File: config.mk
export PLATFORM = asap7
export DESIGN_NAME = alu_req_arbiter_flat
export DESIGN_NICKNAME = d
export VERILOG_FILES = /design/src/rtl/alu_req_arbiter_pkg.sv /design/src/rtl/alu_req_arbiter_if.sv /design/src/rtl/alu_req_arbiter_grant.sv /design/src/rtl/alu_req_arbiter.sv /design/src/flat_wrapper.sv
export SDC_FILE = /design/constraint.sdc
export NUM_CORES = 1
export LEC_CHECK = 0
export BUFFER_PORTS_ARGS = -buffer_cell BUFx2_ASAP7_75t_R
export CORE_MARGIN = 1
export CORE_UTILIZATION = 48
export CORNER = TC
export CTS_BUF_LIST = BUFx4_ASAP7_75t_R
export DETAILED_ROUTE_END_ITERATION = 6
export GPL_ROUTABILITY_DRIVEN = 1
export HOLD_SLACK_MARGIN = 15.0
export PLACE_DENSITY = 0.82
export RECOVER_POWER = 25
export REMOVE_ABC_BUFFERS = 1
export SETUP_SLACK_MARGIN = 40.0
export SYNTH_ARGS = -nofsm -noshare
export SYNTH_HDL_FRONTEND = slang
export SYNTH_SLANG_ARGS = --single-unit
File: constraint.sdc
# times in ps, capacitances in fF
create_clock -name clk -period 260 [get_ports clk]
set_input_delay 39 -clock clk [delete_from_list [all_inputs] [get_ports clk]]
set_output_delay 39 -clock clk [all_outputs]
set_load 3 [all_outputs]
File: src/rtl/alu_req_arbiter_pkg.sv
// Shared types and constants for the two-requester ALU arbiter.
package alu_arb_pkg;

    typedef enum logic [1:0] {
        IDLE = 2'd0,
        EXEC = 2'd1,
        RESP = 2'd2
    } arb_state_e;

    // Bit positions inside the 4-bit {carry, zero, negative, overflow} flag word
    localparam int unsigned FLG_C = 3;
    localparam int unsigned FLG_Z = 2;
    localparam int unsigned FLG_N = 1;
    localparam int unsigned FLG_V = 0;

    localparam logic [3:0] ALU_OP_ADD = 4'h0;
    localparam logic [3:0] ALU_OP_SUB = 4'h1;

    function automatic logic [1:0] onehot2(input logic id);
        return id ? 2'b10 : 2'b01;
    endfunction

endpackage

File: src/rtl/alu_req_arbiter_if.sv
// Requester, ALU and response signals of the arbiter grouped as one bundle.
interface alu_req_arbiter_if #(
    parameter int unsigned WIDTH = 4,
    parameter int unsigned SEL_W = 4
);
    logic [1:0]       req_valid;
    logic [1:0]       req_ready;
    logic [WIDTH-1:0] req0_a;
    logic [WIDTH-1:0] req0_b;
    logic [SEL_W-1:0] req0_sel;
    logic [WIDTH-1:0] req1_a;
    logic [WIDTH-1:0] req1_b;
    logic [SEL_W-1:0] req1_sel;
    logic [WIDTH-1:0] alu_a;
    logic [WIDTH-1:0] alu_b;
    logic [SEL_W-1:0] alu_sel;
    logic [WIDTH-1:0] alu_result;
    logic [3:0]       alu_flags;
    logic [1:0]       rsp_valid;
    logic [1:0]       rsp_ready;
    logic [WIDTH-1:0] rsp_data;
    logic [3:0]       rsp_flags;

    // Arbiter side
    modport slave (
        input  req_valid, req0_a, req0_b, req0_sel, req1_a, req1_b, req1_sel,
        input  alu_result, alu_flags, rsp_ready,
        output req_ready, alu_a, alu_b, alu_sel, rsp_valid, rsp_data, rsp_flags
    );

    // Requesters and ALU side
    modport master (
        output req_valid, req0_a, req0_b, req0_sel, req1_a, req1_b, req1_sel,
        output alu_result, alu_flags, rsp_ready,
        input  req_ready, alu_a, alu_b, alu_sel, rsp_valid, rsp_data, rsp_flags
    );

endinterface

File: src/rtl/alu_req_arbiter_grant.sv
// Two-way grant: round-robin on ties, or fixed priority to requester 0
// when ALU_ARB_FIXED_PRIO_EN is defined.
module alu_rr_grant2 (
    input  logic [1:0] req_valid_i,
`ifndef ALU_ARB_FIXED_PRIO_EN
    input  logic       last_grant_i,
`endif
    output logic       gnt_valid_o,
    output logic       gnt_id_o
);

    always_comb begin
        gnt_valid_o = |req_valid_i;
`ifdef ALU_ARB_FIXED_PRIO_EN
        gnt_id_o = ~req_valid_i[0];
`else
        if (&req_valid_i) begin
            gnt_id_o = ~last_grant_i;
        end else begin
            gnt_id_o = req_valid_i[1];
        end
`endif
    end

endmodule

File: src/rtl/alu_req_arbiter.sv
// Shares one combinational ALU between two valid/ready requesters via an
// IDLE/EXEC/RESP FSM. Define ALU_ARB_FIXED_PRIO_EN for fixed-priority ties.
module alu_req_arbiter
    import alu_arb_pkg::*;
#(
    parameter int unsigned WIDTH = 4,
    parameter int unsigned SEL_W = 4
) (
    input logic              clk,
    input logic              rst,
    alu_req_arbiter_if.slave bus
);

    arb_state_e       state_q, state_d;
    logic [WIDTH-1:0] alu_a_q, alu_a_d;
    logic [WIDTH-1:0] alu_b_q, alu_b_d;
    logic [SEL_W-1:0] alu_sel_q, alu_sel_d;
    logic [WIDTH-1:0] rsp_data_q, rsp_data_d;
    logic [3:0]       rsp_flags_q, rsp_flags_d;
    logic             grant_id_q, grant_id_d;
    logic             gnt_valid;
    logic             gnt_id;
`ifndef ALU_ARB_FIXED_PRIO_EN
    logic             last_grant_q, last_grant_d;
`endif

    alu_rr_grant2 u_grant (
        .req_valid_i  (bus.req_valid),
`ifndef ALU_ARB_FIXED_PRIO_EN
        .last_grant_i (last_grant_q),
`endif
        .gnt_valid_o  (gnt_valid),
        .gnt_id_o     (gnt_id)
    );

    always_ff @(posedge clk) begin
        if (rst) begin
            state_q      <= IDLE;
            alu_a_q      <= '0;
            alu_b_q      <= '0;
            alu_sel_q    <= '0;
            rsp_data_q   <= '0;
            rsp_flags_q  <= '0;
            grant_id_q   <= 1'b0;
`ifndef ALU_ARB_FIXED_PRIO_EN
            last_grant_q <= 1'b1;
`endif
        end else begin
            state_q      <= state_d;
            alu_a_q      <= alu_a_d;
            alu_b_q      <= alu_b_d;
            alu_sel_q    <= alu_sel_d;
            rsp_data_q   <= rsp_data_d;
            rsp_flags_q  <= rsp_flags_d;
            grant_id_q   <= grant_id_d;
`ifndef ALU_ARB_FIXED_PRIO_EN
            last_grant_q <= last_grant_d;
`endif
        end
    end

    always_comb begin
        state_d      = state_q;
        alu_a_d      = alu_a_q;
        alu_b_d      = alu_b_q;
        alu_sel_d    = alu_sel_q;
        rsp_data_d   = rsp_data_q;
        rsp_flags_d  = rsp_flags_q;
        grant_id_d   = grant_id_q;
`ifndef ALU_ARB_FIXED_PRIO_EN
        last_grant_d = last_grant_q;
`endif
        unique case (state_q)
            IDLE: begin
                // req_ready is raised for the winner whenever any request is valid,
                // so a valid grant is always a completed handshake.
                if (gnt_valid) begin
                    state_d    = EXEC;
                    grant_id_d = gnt_id;
                    alu_a_d    = gnt_id ? bus.req1_a   : bus.req0_a;
                    alu_b_d    = gnt_id ? bus.req1_b   : bus.req0_b;
                    alu_sel_d  = gnt_id ? bus.req1_sel : bus.req0_sel;
                end
            end
            EXEC: begin
                state_d     = RESP;
                rsp_data_d  = bus.alu_result;
                rsp_flags_d = bus.alu_flags;
            end
            RESP: begin
                if (bus.rsp_ready[grant_id_q]) begin
                    state_d      = IDLE;
`ifndef ALU_ARB_FIXED_PRIO_EN
                    last_grant_d = grant_id_q;
`endif
                end
            end
            default: state_d = IDLE;
        endcase
    end

    always_comb begin
        bus.req_ready = '0;
        bus.rsp_valid = '0;
        if (state_q == IDLE && gnt_valid) begin
            bus.req_ready = onehot2(gnt_id);
        end
        if (state_q == RESP) begin
            bus.rsp_valid = onehot2(grant_id_q);
        end
        bus.alu_a     = alu_a_q;
        bus.alu_b     = alu_b_q;
        bus.alu_sel   = alu_sel_q;
        bus.rsp_data  = rsp_data_q;
        bus.rsp_flags = rsp_flags_q;
    end

endmodule

File: src/flat_wrapper.sv
// flat-port wrapper written by rule: the top's interface ports become plain ports
module alu_req_arbiter_flat import alu_arb_pkg::*;
#(
    parameter int unsigned WIDTH = 4,
    parameter int unsigned SEL_W = 4
)
  (clk, rst, bus_req_valid, bus_req0_a, bus_req0_b, bus_req0_sel, bus_req1_a, bus_req1_b, bus_req1_sel, bus_alu_result, bus_alu_flags, bus_rsp_ready, bus_req_ready, bus_alu_a, bus_alu_b, bus_alu_sel, bus_rsp_valid, bus_rsp_data, bus_rsp_flags);
  alu_req_arbiter_if #(.WIDTH(WIDTH), .SEL_W(SEL_W)) bus_i ();
  input logic clk;
  input logic rst;
  input wire logic [$bits(bus_i.req_valid)-1:0] bus_req_valid;
  input wire logic [$bits(bus_i.req0_a)-1:0] bus_req0_a;
  input wire logic [$bits(bus_i.req0_b)-1:0] bus_req0_b;
  input wire logic [$bits(bus_i.req0_sel)-1:0] bus_req0_sel;
  input wire logic [$bits(bus_i.req1_a)-1:0] bus_req1_a;
  input wire logic [$bits(bus_i.req1_b)-1:0] bus_req1_b;
  input wire logic [$bits(bus_i.req1_sel)-1:0] bus_req1_sel;
  input wire logic [$bits(bus_i.alu_result)-1:0] bus_alu_result;
  input wire logic [$bits(bus_i.alu_flags)-1:0] bus_alu_flags;
  input wire logic [$bits(bus_i.rsp_ready)-1:0] bus_rsp_ready;
  output wire logic [$bits(bus_i.req_ready)-1:0] bus_req_ready;
  output wire logic [$bits(bus_i.alu_a)-1:0] bus_alu_a;
  output wire logic [$bits(bus_i.alu_b)-1:0] bus_alu_b;
  output wire logic [$bits(bus_i.alu_sel)-1:0] bus_alu_sel;
  output wire logic [$bits(bus_i.rsp_valid)-1:0] bus_rsp_valid;
  output wire logic [$bits(bus_i.rsp_data)-1:0] bus_rsp_data;
  output wire logic [$bits(bus_i.rsp_flags)-1:0] bus_rsp_flags;
  assign bus_i.req_valid = bus_req_valid;
  assign bus_i.req0_a = bus_req0_a;
  assign bus_i.req0_b = bus_req0_b;
  assign bus_i.req0_sel = bus_req0_sel;
  assign bus_i.req1_a = bus_req1_a;
  assign bus_i.req1_b = bus_req1_b;
  assign bus_i.req1_sel = bus_req1_sel;
  assign bus_i.alu_result = bus_alu_result;
  assign bus_i.alu_flags = bus_alu_flags;
  assign bus_i.rsp_ready = bus_rsp_ready;
  assign bus_req_ready = bus_i.req_ready;
  assign bus_alu_a = bus_i.alu_a;
  assign bus_alu_b = bus_i.alu_b;
  assign bus_alu_sel = bus_i.alu_sel;
  assign bus_rsp_valid = bus_i.rsp_valid;
  assign bus_rsp_data = bus_i.rsp_data;
  assign bus_rsp_flags = bus_i.rsp_flags;
  alu_req_arbiter #(.WIDTH(WIDTH), .SEL_W(SEL_W)) u_core (.clk(clk), .rst(rst), .bus(bus_i));
endmodule
# --- Word level (Yosys, flattened, before mapping) ---
# Cells that the tools add are included.
totals:
  reg_bits: 24
  in_bits: 38
op_classes:
  n_mux: 13
  n_bitwise: 1
  magnitude_cmp: 1
  n_eq_ne: 4
  n_reduce_logical: 7
ops:
  columns: ["cell", "n"]
  rows:
  - ["$mux 2", 6]
  - ["$mux 4", 3]
  - ["$reduce_and 2->1", 4]
  - ["$pmux 2 s3", 1]
  - ["$ne 2x1->1 const B", 2]
  - ["$mux 1", 3]
  - ["$eq 2x1->1 const B", 1]
  - ["$eq 2x2->1 const B", 1]
  - ["$logic_not 2->1", 1]
  - ["$lt 1x2->1 const B", 1]
  - ["$reduce_or 2->1", 1]
  - ["$logic_and 1x1->1", 1]
  - ["$not 1->1", 1]

# --- Logic depth before layout (Yosys ltp) ---
# Gate-level depths: netlist of run 1.
logic_depth:
  word_depth: 4
  ltp_mapped: 5

# --- Cells and area by module ---
# Synthesis of run 1 repeated with hierarchy kept, for this count alone.
hier_totals:
  hier_cells: 141
  hier_area_um2: 17.132
by_module_without_submodules:
  columns: ["module", "area_per_inst_um2", "cells_each", "n_inst", "seq_area_each_um2"]
  rows:
  - ["alu_req_arbiter", 16.869, 138, 1, 6.998]
  - ["alu_rr_grant2", 0.262, 3, 1, 0.000]

# --- Worst setup path before layout of run 1 ---
# Ideal clock, no wire load.
synth_timing:
  kind: "reg2reg"
  startpoint: "register u_core.state_q[0]"
  endpoint: "register u_core.alu_a_q[1], in the netlist u_core.bus.alu_a[1]"
  setup_ps: 5.2
  t_arrival_ps: 217.4
  path_buffers: 1
  setup_slack_ps: 37.4
  t_required_ps: 254.8
  path_stages_with_launch: 6
  path_cell_list: "DFFHQNx1 AND2x4 OA211x2 BUFx6f AO222x2 AND2x4"
synth_via:
  elab_chain_cells: 2
synth_lines:
  columns: ["item", "line_no", "text"]
  rows:
  - ["start: declaration", "alu_req_arbiter.sv:14", "arb_state_e state_q, state_d;"]
  - ["start signal: assignment", "alu_req_arbiter.sv:49", "state_q <= state_d;"]
  - ["$logic_not 2->1", "alu_req_arbiter.sv:73", "unique case (state_q)"]
  - ["$reduce_and 2->1 (no line)", null, null]
  - ["end signal: assignment", "alu_req_arbiter.sv:50", "alu_a_q <= alu_a_d;"]
  - ["end: declaration", "alu_req_arbiter.sv:15", "logic [WIDTH-1:0] alu_a_q, alu_a_d;"]
# Every way passes these cells.
# A chain may end at the register's enable or synchronous reset.

# --- Worst setup path in the final report of run 1 ---
layout_timing:
  startpoint: "register u_core.state_q[1]"
  endpoint: "output port bus_req_ready[1]"
layout_via:
  elab_chain_cells: 3
layout_lines:
  columns: ["item", "line_no", "text"]
  rows:
  - ["$logic_not 2->1", "alu_req_arbiter.sv:105", "if (state_q == IDLE && gnt_valid) begin"]
  - ["$logic_and 1x1->1", "alu_req_arbiter.sv:105", null]
  - ["$mux 2", "alu_req_arbiter.sv:105", null]
  - ["end: declaration", "flat_wrapper.sv:21", "output wire logic [$bits(bus_i.req_ready)-1:0] bus_req_ready;"]
# Every way passes these cells.

==> run summary, run 1 <==
### Outcome
• finished clean — run status

### Detailed routing
• 35 — DR iter-0 viols
• 1.556 um — drt wl/cell
• 165 um — M3 wire length
• 1405 — total number of vias
• 364 um — final wirelength
• 2 — number of iterations in the first detailed-routing pass
• 112 um — total routed wire length on the M2 layer
• 0 — number of nets still failing antenna checks after routing
• 6.004 — vias per cell
• 0 — DRC violation count after routing
• 37 um — routed length on M4

### GRT
• 15 — largest net degree at the start of global routing
• 7.437% — GRT Util Overall
• 14.47% — M2 Usage GRT
• 1358 — number of global-route vias before repair
• 15.13% — M3 Resource Use GR
• M3 — routing layer with the top usage in global route
• 1.961% — GR Layer Usage M4
• 0 — remaining global-route overflow
• 575 um — global-route wire length before repair

### Logic synthesis
• DFFHQNx1_ASAP7_75t_R, AO222x2_ASAP7_75t_R, AND2x4_ASAP7_75t_R, INVx1_ASAP7_75t_R, OA211x2_ASAP7_75t_R — top area cells in the synthesized netlist
• 15.91 um^2 — Synth Cell Area
• 117 — number of standard cells after synthesis
• 0.1360 um^2 — Syn Area/Cell
• 16 — Distinct cells, synth
• 44.00% — proportion of synthesized chip area in sequential cells
• 1 — Yosys warnings
• 44.00% — portion of synthesized cell area occupied by the leading cell type
• 24 — total of flip-flops plus latches after synthesis
• DFFHQNx1_ASAP7_75t_R — cell type contributing the most total cell area after synthesis

### STA
• 242.6 ps — time the final worst path needs with I/O delays and setup
• 0 — final number of setup-violating endpoints
• 99.53 ps — Tightest Pin Transition
• 2.364 ps — Setup Skew
• 0 — final hold vios
• 68.90% — relative max-transition margin
• true — unrepaired setup endpoints after global routing
• 0 ps — setup_tns
• 0 — fin. max-slew vios
• 4.123 GHz — f_max
• 93.30% — part of the cycle the worst path needs

### Setup path
• flip-flop — startpoint class of the critical path
• DFFHQNx1_ASAP7_75t_R — cell with the largest stage delay on the worst path
• flip-flops — kind of cell adding the most delay to the critical path
• 63 ps — worst stage delay on the critical path
• reg2out — CP Class
• 1 — Critical path buffers and inverters
• 221 ps — required time reported for the critical path endpoint
• AND2x4 > OA211x2 > BUFx6f — CP cell instances
• 204 ps — signal arrival time at the worst endpoint
• 5 — Register-to-Register Path Depth
• 3 — number of cells on the critical path
• u_core.state_q[1] — startpoint of the worst setup timing path
• u_core.state_q[1] — startpoint of the worst register-to-register path
• primary output — endpoint class of the critical path
• 3 — top fanout value on the critical path

### Min path
• in2reg — class of the worst hold path
• bus_alu_flags[0] — hold path start
• 2 — Hold Path Stages

### Die
• 21 — number of rows created at floorplan
• 7.756 um — vertical extent of the die
• 49.01% — starting density of the core
• 32.46 um^2 — core outline area
• 62 — number of placed I/O pins
• 60.16 um^2 — area of the die
• 7.756 um — horizontal extent of the die

### Power and ir drop
• 12410 mW/mm^2 — Pwr per Cell Area
• 21.25 nW — leakage power figure
• 9.437 mV — Worst VDD drop
• 0.2872 mW — Total Power Consumption

### Run
• 0 — number of max-cap violations

### Final layout
• 0 — number of inserted diodes
• 63.02% — share of post-route cells with drive strength above 1
• 45.46% — synthesis-to-finish area growth
• 231 — fin nets
• 71.29% — final core area utilization

### CTS
• 3 — Inserted Clock Buffers
• 2 — Clock Tree Buf Depth
• BUFx4_ASAP7_75t_R — Clock Root Buffer
• 25 ps — Worst-path clk slew
• 24 — clock tree sinks
• 53 ps — clock latency reported for the late side of the worst-skew pair
• 1 — # H-tree levels
• done — TritonCTS clock tree

### Place
• 0.5246 — routability cong.
• 279.2 um — post-detail-place hpwl
• 61 — total of buffers placed on input and output ports

[Yosys cell counts]
master                count
AND2x2_ASAP7_75t_R        6
AND3x1_ASAP7_75t_R        4
INVx1_ASAP7_75t_R        26
NAND2x1_ASAP7_75t_R       3
BUFx6f_ASAP7_75t_R        1
OA211x2_ASAP7_75t_R       9
BUFx3_ASAP7_75t_R         1
OAI21x1_ASAP7_75t_R       2
NOR2x1_ASAP7_75t_R        1
DFFHQNx1_ASAP7_75t_R     24
AND2x4_ASAP7_75t_R        9
AOI21x1_ASAP7_75t_R       1
BUFx2_ASAP7_75t_R         5
OR3x1_ASAP7_75t_R         2
AO21x1_ASAP7_75t_R       11
AO222x2_ASAP7_75t_R      12
[power breakdown]
part | internal [mW] | switching, mW | total, mW | leakage (nW)
combinational | 0.0559 | 0.0468 | 0.103 | 15.4
clock | 0.0221 | 0.0329 | 0.0550 | 0.409
sequential | 0.125 | 0.00418 | 0.130 | 5.39
total | 0.203 | 0.0838 | 0.287 | 21.2
[stage by stage]
step	area [um^2]	instances	hold WS [ps]	setup WS (ps)
2_1_floorplan	15.31	110	33.71	8.166
3_3_place_gp	21.16	215	57.48	35.67
3_5_place_dp	21.16	215	58.01	32.20
4_1_cts	22.80	231	15.06	17.54
5_1_grt	23.14	234	14.67	13.80
6_report	23.14	234	15.45	17.43
[flip-flops by register name (all words and copies together) (netlist names)]
signal / cells
u_core.bus.rsp_flags: 4
u_core.bus.alu_b: 4
u_core.state_q: 2
u_core.bus.alu_sel: 4
u_core.bus.rsp_data: 4
u_core.last_grant_q: 1
u_core.bus.alu_a: 4
u_core.grant_id_q: 1
[kinds of logic (layout without fill, tap and decap cells)]
logic type | count (synthesis) | in the layout | share of synthesized area, %
and+or+nand+nor | 25 | 25 | 17.05
buffers and inverters | 33 | 108 | 10.91
AOI/OAI and AO/OA | 35 | 35 | 28.05
DFF | 24 | 24 | 44.00
[worst paths after layout]
check                                  to  slack (ps)
setup / recovery         bus_req_ready[1]          17
hold / removal    u_core.bus.rsp_flags[0]          15
setup reg to reg      u_core.bus.alu_a[1]          32
hold reg to reg       u_core.last_grant_q          77
[cells in the final DEF, fill, tap and decap left out, drive strengths merged]
master  instances
OAI21           2
NOR2            1
AO21           11
AND2           15
BUF            81
AOI21           1
NAND2           3
AO222          12
OR3             2
OA211           9
DFFHQN         24
AND3            4
INV            27
[cell type report]
| class | instances | area, um^2 |
|---|---|---|
| Fill cell | 169 | 9.317 |
| Multi-Input combinational cell | 60 | 7.348 |
| Sequential cell | 24 | 6.998 |
| Timing Repair Buffer | 78 | 6.022 |
| Tap cell | 42 | 1.225 |
| Inverter | 26 | 1.181 |
| Clock buffer | 3 | 0.3062 |
| Clock inverter | 1 | 0.05832 |
[per-layer routing]
layer | vias up | share of wire (%)
M1 | 553 | -
M2 | 706 | 31
M3 | 100 | 45
M4 | 46 | 10
M5 | 0 | 13
M6 | 0 | 0
M7 | - | 0
[repair_timing]
item | 4_1_cts | 5_1_grt
hold endpoints to repair | 6 | 3
pin swaps | 3 | 0
resized for setup | 10 | 4
endpoints found under the setup margin | 16 | 24
hold buffers | 6 | 3
setup buffers | 6 | 0
No activity file was read; power rests on OpenSTA's default activity.
==> run 2: changes to the inputs <==
--- a/config.mk
+++ b/config.mk
@@ -7,16 +7,17 @@
 export LEC_CHECK = 0
 export BUFFER_PORTS_ARGS = -buffer_cell BUFx2_ASAP7_75t_R
 export CORE_MARGIN = 1
-export CORE_UTILIZATION = 48
+export CORE_UTILIZATION = 46
 export CORNER = TC
-export CTS_BUF_LIST = BUFx4_ASAP7_75t_R
 export DETAILED_ROUTE_END_ITERATION = 6
 export GPL_ROUTABILITY_DRIVEN = 1
 export HOLD_SLACK_MARGIN = 15.0
-export PLACE_DENSITY = 0.82
+export MAX_ROUTING_LAYER = M5
+export PLACE_DENSITY = 0.8
 export RECOVER_POWER = 25
 export REMOVE_ABC_BUFFERS = 1
 export SETUP_SLACK_MARGIN = 40.0
+export SKIP_LAST_GASP = 1
 export SYNTH_ARGS = -nofsm -noshare
 export SYNTH_HDL_FRONTEND = slang
 export SYNTH_SLANG_ARGS = --single-unit
==> run 2 against run 1 <==
Net effect: clock power is 7.1% lower; power is 0.61% lower; global-route usage is 2.7 points higher; critical path type unchanged; critical endpoint unchanged.
==> run summary, run 2 (synthesis gave the netlist of run 1 again) <==
### Detailed routing
• 29 um — routed length on M4, -22%
• 171 um — M3 wire length, +3.6%
• 132 um — total routed wire length on the M2 layer, +18%
• 0 — number of nets still failing antenna checks after routing, unchanged
• 5.921 — vias per cell, -1.4%
• 1415 — total number of vias, +0.71%
• 49 — DR iter-0 viols, +40%
• 0 — DRC violation count after routing, unchanged
• 382 um — final wirelength, +4.9%
• 1.598 um — drt wl/cell, +2.7%
• 2 — number of iterations in the first detailed-routing pass, unchanged

### Min path
• in2reg — class of the worst hold path
• bus_rsp_ready[1] — hold path start

### Setup path
• u_core.state_q[1] — startpoint of the worst setup timing path
• 29 ps — minimum setup slack among reg-to-reg paths, -2 ps
• 221 ps — required time reported for the critical path endpoint, about the same
• 204 ps — signal arrival time at the worst endpoint, about the same
• reg2out — CP Class
• 5 — Register-to-Register Path Depth, unchanged
• AND2x4 > OA211x2 > BUFx6f — CP cell instances
• 1 — Critical path buffers and inverters, unchanged
• bus_req_ready[1] — end of the critical path
• u_core.bus.alu_sel[1] — terminus of the critical flop-to-flop path
• 3 — number of cells on the critical path, unchanged
• flip-flops — kind of cell adding the most delay to the critical path
• primary output — endpoint class of the critical path
• flip-flop — startpoint class of the critical path
• 67 ps — worst stage delay on the critical path, +4 ps
• 3 — top fanout value on the critical path, unchanged
• u_core.state_q[1] — startpoint of the worst register-to-register path
• DFFHQNx1_ASAP7_75t_R — cell with the largest stage delay on the worst path

### CTS
• 1 — # H-tree levels, unchanged
• BUFx2_ASAP7_75t_R — Clock Root Buffer
• done — TritonCTS clock tree
• 24 — clock tree sinks, unchanged
• 3 — Inserted Clock Buffers, unchanged
• 39 ps — Worst-path clk slew, +14 ps
• 2 — Clock Tree Buf Depth, unchanged
• 49 ps — clock latency reported for the late side of the worst-skew pair, -4 ps

### Die
• 62.09 um^2 — area of the die, +3.2%
• 62 — number of placed I/O pins, unchanged
• 21 — number of rows created at floorplan, unchanged
• 48.11% — starting density of the core, -0.91 points
• 7.880 um — vertical extent of the die, +1.6%
• 33.07 um^2 — core outline area, +1.9%
• 7.880 um — horizontal extent of the die, +1.6%

### STA
• 0 — final hold vios, unchanged
• 0 — final number of setup-violating endpoints, unchanged
• 242.8 ps — time the final worst path needs with I/O delays and setup, +0.2429 ps
• 0 — fin. max-slew vios, unchanged
• 67.92% — relative max-transition margin, -0.97 points
• 17.19 ps — PnR worst setup slack, -0.2429 ps
• 4.118 GHz — f_max, about the same
• 93.39% — part of the cycle the worst path needs, +0.093 points
• 4.131 ps — Setup Skew, +1.767 ps
• true — unrepaired setup endpoints after global routing
• 102.6 ps — Tightest Pin Transition, +3.116 ps
• 0 ps — setup_tns, unchanged

### Final layout
• 0 — number of inserted diodes, unchanged
• 63.45% — share of post-route cells with drive strength above 1, +0.43 points
• 47.48% — synthesis-to-finish area growth
• 236 — fin nets, +2.2%
• BUFx2_ASAP7_75t_R — commonest non-fill, non-tap cell in the layout
• BUFx2_ASAP7_75t_R, INVx1_ASAP7_75t_R, DFFHQNx1_ASAP7_75t_R — commonest non-fill, non-tap cells in the layout

### GRT
• 16.93% — M2 Usage GRT, +2.5 points
• 14.73% — M3 Resource Use GR, -0.40 points
• 1.319% — GR Layer Usage M4, -0.64 points
• 10.19% — GRT Util Overall, +2.7 points
• 0 — remaining global-route overflow, unchanged
• 1448 — number of global-route vias before repair, +6.6%
• M2 — routing layer with the top usage in global route
• 607 um — global-route wire length before repair, +5.6%
• 15 — largest net degree at the start of global routing, unchanged

### Power and ir drop
• 21.69 nW — leakage power figure, +2.1%
• 12170 mW/mm^2 — Pwr per Cell Area, -2.0%
• 9.259 mV — Worst VDD drop, -1.9%

### Place
• 61 — total of buffers placed on input and output ports, unchanged
• 32.26 ps — pre-CTS setup slack, +0.05120 ps
• 0.5788 — routability cong., +10%
• 283.6 um — post-detail-place hpwl, +1.6%

### Run
• 0 — number of max-cap violations, unchanged

### Outcome
• finished clean — run status

[run 2: cell types whose count changed in the layout (fill, tap and decap cells not counted)]
cell                 delta
BUFx3_ASAP7_75t_R       +3
BUFx2_ASAP7_75t_R       +5
BUFx4f_ASAP7_75t_R      +1
NAND2x1_ASAP7_75t_R     +1
BUFx4_ASAP7_75t_R       -3
INVx2_ASAP7_75t_R       -1
NAND2x2_ASAP7_75t_R     -1
[run 2: power by group]
part | total (mW) | switching [mW] | internal [mW]
Sequential | 0.129 | 0.00430 | 0.125
Clock | 0.0511 | 0.0322 | 0.0190
Combinational | 0.105 | 0.0474 | 0.0576
[run 2: area by class of cell]
| class | instances | area [um^2] |
|---|---|---|
| Inverter | 26 | 1.181 |
| Timing Repair Buffer | 83 | 6.430 |
| Tap cell | 42 | 1.225 |
| Fill cell | 161 | 9.608 |
| Clock buffer | 4 | 0.3353 |
| Sequential cell | 24 | 6.998 |
| Multi-Input combinational cell | 60 | 7.290 |
[run 2: worst register-to-register path: stages (launching register included)]
cell and delay [ps]:
DFFHQNx1_ASAP7_75t_R 67, AND2x4_ASAP7_75t_R 27, OA211x2_ASAP7_75t_R 39, BUFx3_ASAP7_75t_R 31, AO222x2_ASAP7_75t_R 48, AND2x4_ASAP7_75t_R 20
[run 2: what timing repair did]
| item | 4_1_cts | 5_1_grt |
|---|---|---|
| gates resized for setup | 10 | 3 |
| pin swaps | 3 | 0 |
| setup buffers | 7 | 1 |
| hold buffers | 7 | 4 |
| cloned | 0 | 0 |
| endpoints found under the hold margin | 8 | 4 |
| endpoints found under the setup margin | 16 | 16 |
[run 2: per-layer routing]
metal,part of all wire (%),vias to the layer above
M5,13,0
M2,35,705
M6,0,0
M7,0,-
M1,-,563
M4,7.6,47
M3,45,100
[run 2: stage by stage]
stage          utilization [%]  hold WS (ps)  power, mW  cells  cell area, um^2
3_5_place_dp             64.24         58.32     0.2272    216            21.24
5_1_grt                  70.94         23.50     0.2942    239            23.46
6_report                 70.94         26.66     0.2855    239            23.46
3_3_place_gp             64.24         57.87     0.2254    216            21.24
2_1_floorplan                -         33.71     0.1983    110            15.31
4_1_cts                  69.62         15.13     0.2842    234            23.02
[run 2: worst min path at each step]
stage                     slack, ps                      end  depth (start not counted)
final                            27        u_core.state_q[1]                          4
after global routing             23      u_core.bus.alu_b[2]                          3
after CTS                        15  u_core.bus.rsp_flags[1]                          2
after detailed placement         58        u_core.state_q[1]                          2
after global placement           58        u_core.state_q[1]                          2
after floorplan                  34        u_core.state_q[1]                          1
==> run 3: changes to the inputs <==
--- a/config.mk
+++ b/config.mk
@@ -7,13 +7,14 @@
 export LEC_CHECK = 0
 export BUFFER_PORTS_ARGS = -buffer_cell BUFx2_ASAP7_75t_R
 export CORE_MARGIN = 1
-export CORE_UTILIZATION = 46
+export CORE_UTILIZATION = 48
 export CORNER = TC
+export CTS_BUF_LIST = BUFx2_ASAP7_75t_R
 export DETAILED_ROUTE_END_ITERATION = 6
 export GPL_ROUTABILITY_DRIVEN = 1
 export HOLD_SLACK_MARGIN = 15.0
 export MAX_ROUTING_LAYER = M5
-export PLACE_DENSITY = 0.8
+export PLACE_DENSITY = 0.82
 export RECOVER_POWER = 25
 export REMOVE_ABC_BUFFERS = 1
 export SETUP_SLACK_MARGIN = 40.0
==> run 3 against run 2 <==
Net effect: first-iteration DRC count shrank 67%; worst setup slack got worse by 1.7 ps; worst hold slack better by 0.75 ps; largest power group unchanged.
==> run summary, run 3 (synthesis gave the netlist of run 1 again) <==
### Die
• 21 — number of rows created at floorplan, unchanged
• 7.756 um — vertical extent of the die, -1.6%
• 49.01% — starting density of the core, +0.91 points
• 7.756 um — horizontal extent of the die, -1.6%
• 32.46 um^2 — core outline area, -1.9%
• 62 — number of placed I/O pins, unchanged
• 60.16 um^2 — area of the die, -3.1%

### GRT
• 15.78% — M3 Resource Use GR, +1.0 points
• 15 — largest net degree at the start of global routing, unchanged
• 10.17% — GRT Util Overall, -0.020 points
• 1454 — number of global-route vias before repair, +0.41%
• 15.49% — M2 Usage GRT, -1.4 points
• M3 — routing layer with the top usage in global route
• 0 — remaining global-route overflow, unchanged
• 599 um — global-route wire length before repair, -1.3%
• 1.331% — GR Layer Usage M4, +0.011 points

### Place
• 283.6 um — post-detail-place hpwl, unchanged
• 61 — total of buffers placed on input and output ports, unchanged
• 31.43 ps — pre-CTS setup slack, -0.8239 ps
• 0.5908 — routability cong., +2.1%

### Final layout
• 63.59% — share of post-route cells with drive strength above 1, +0.14 points
• BUFx2_ASAP7_75t_R — commonest non-fill, non-tap cell in the layout
• 234 — fin nets, -0.85%
• 46.38% — synthesis-to-finish area growth
• BUFx2_ASAP7_75t_R, INVx1_ASAP7_75t_R, DFFHQNx1_ASAP7_75t_R — commonest non-fill, non-tap cells in the layout
• 0 — number of inserted diodes, unchanged
• 165 — fillers, +2.5%

### Min path
• in2reg — class of the worst hold path
• 4 — Hold Path Stages, unchanged

### STA
• 4.090 GHz — f_max, -0.70%
• true — unrepaired setup endpoints after global routing
• 244.5 ps — time the final worst path needs with I/O delays and setup, +1.700 ps
• 0 ps — setup_tns, unchanged
• 4.013 ps — Setup Skew, -0.1186 ps
• 100.5 ps — Tightest Pin Transition, -2.166 ps
• 0 — final hold vios, unchanged
• 94.04% — part of the cycle the worst path needs, +0.65 points
• 0 — fin. max-slew vios, unchanged
• 68.60% — relative max-transition margin, +0.68 points
• 15.49 ps — PnR worst setup slack, -1.700 ps
• 0 — final number of setup-violating endpoints, unchanged

### Detailed routing
• 0 — DRC violation count after routing, unchanged
• 16 — DR iter-0 viols, -67%
• 378 um — final wirelength, -1.0%
• 0 — number of nets still failing antenna checks after routing, unchanged
• 6.021 — vias per cell, +1.7%
• 1427 — total number of vias, +0.85%
• 2 — number of iterations in the first detailed-routing pass, unchanged
• 1.595 um — drt wl/cell, -0.21%

### Setup path
• reg2out — CP Class
• 68 ps — worst stage delay on the critical path, about the same
• AND2x4 > OA211x2 > BUFx6f — CP cell instances
• 206 ps — signal arrival time at the worst endpoint, +2 ps
• flip-flop — startpoint class of the critical path
• 5 — Register-to-Register Path Depth, unchanged
• 221 ps — required time reported for the critical path endpoint, about the same
• primary output — endpoint class of the critical path
• DFFHQNx1_ASAP7_75t_R — cell with the largest stage delay on the worst path
• 3 — top fanout value on the critical path, unchanged

### CTS
• 40 ps — Worst-path clk slew, about the same
• 49 ps — clock latency reported for the late side of the worst-skew pair, about the same
• 1 — # H-tree levels, unchanged
• 3 — Inserted Clock Buffers, unchanged
• 2 — Clock Tree Buf Depth, unchanged
• done — TritonCTS clock tree
• BUFx2_ASAP7_75t_R — Clock Root Buffer
• 24 — clock tree sinks, unchanged

### Power and ir drop
• 11970 mW/mm^2 — Pwr per Cell Area, -1.6%
• 8.026 mV — Worst VDD drop, -13%
• 0.2788 mW — Total Power Consumption, -2.3%
• 21.38 nW — leakage power figure, -1.4%

### Run
• 0 — number of max-cap violations, unchanged

### Outcome
• finished clean — run status

-- run 3: changes by cell type in the layout (fill, tap and decap cells not counted), sizes merged --
cell	delta
INV	+1
BUF	-3
-- run 3: stage by stage --
step / hold WS (ps) / cell area, um^2 / std cells / util, %
floorplan: 33.71 / 15.31 / 110 / -
global placement: 57.49 / 21.16 / 215 / 65.18
detailed placement: 58.39 / 21.16 / 215 / 65.18
CTS: 15.02 / 22.83 / 232 / 70.35
global route: 25.21 / 23.28 / 237 / 71.74
finish: 27.41 / 23.28 / 237 / 71.74
-- run 3: cell type report --
class / count / area [um^2] / share of cell area, %
Multi-Input combinational cell: 60 / 7.348 / 31.56
Sequential cell: 24 / 6.998 / 30.06
Timing Repair Buffer: 81 / 6.255 / 26.86
Tap cell: 42 / 1.225 / 5.260
Inverter: 26 / 1.181 / 5.072
Clock buffer: 3 / 0.2187 / 0.9393
Clock inverter: 1 / 0.05832 / 0.2505
-- run 3: power breakdown --
part           switching, mW  internal (mW)
Clock                 0.0324         0.0130
Sequential           0.00417          0.125
Combinational         0.0473         0.0568
-- run 3: path summary, 6_finish.rpt --
path	slack, ps	to	from
max	15	bus_req_ready[1]	u_core.state_q[1]
min	27	u_core.state_q[1]	bus_rsp_ready[1]
max reg2reg	29	u_core.bus.alu_b[2]	u_core.state_q[1]
min reg2reg	75	u_core.last_grant_q	u_core.grant_id_q
-- run 3: what timing repair did --
item                       in CTS  in global routing
hold buffers                    8                  3
pin swaps                       3                  1
gates resized for setup        11                  3
setup endpoints to repair      24                 20
hold endpoints to repair        9                  3
setup buffers                   5                  2
-- run 3: layer usage --
layer	part of all wire, %	vias up	routed length (um)
M1	-	559	-
M2	31	724	118
M3	48	100	180
M4	8.5	44	32
M5	12	0	47
M6	0	0	0
M7	0	-	0
-- run 3: critical path: cells and delay by family, from the launching register on --
kind,cells,cell delay [ps]
DFF,1,68
buffers and inverters,1,21
and+or+nand+nor,1,28
AOI/OAI and AO/OA,1,39
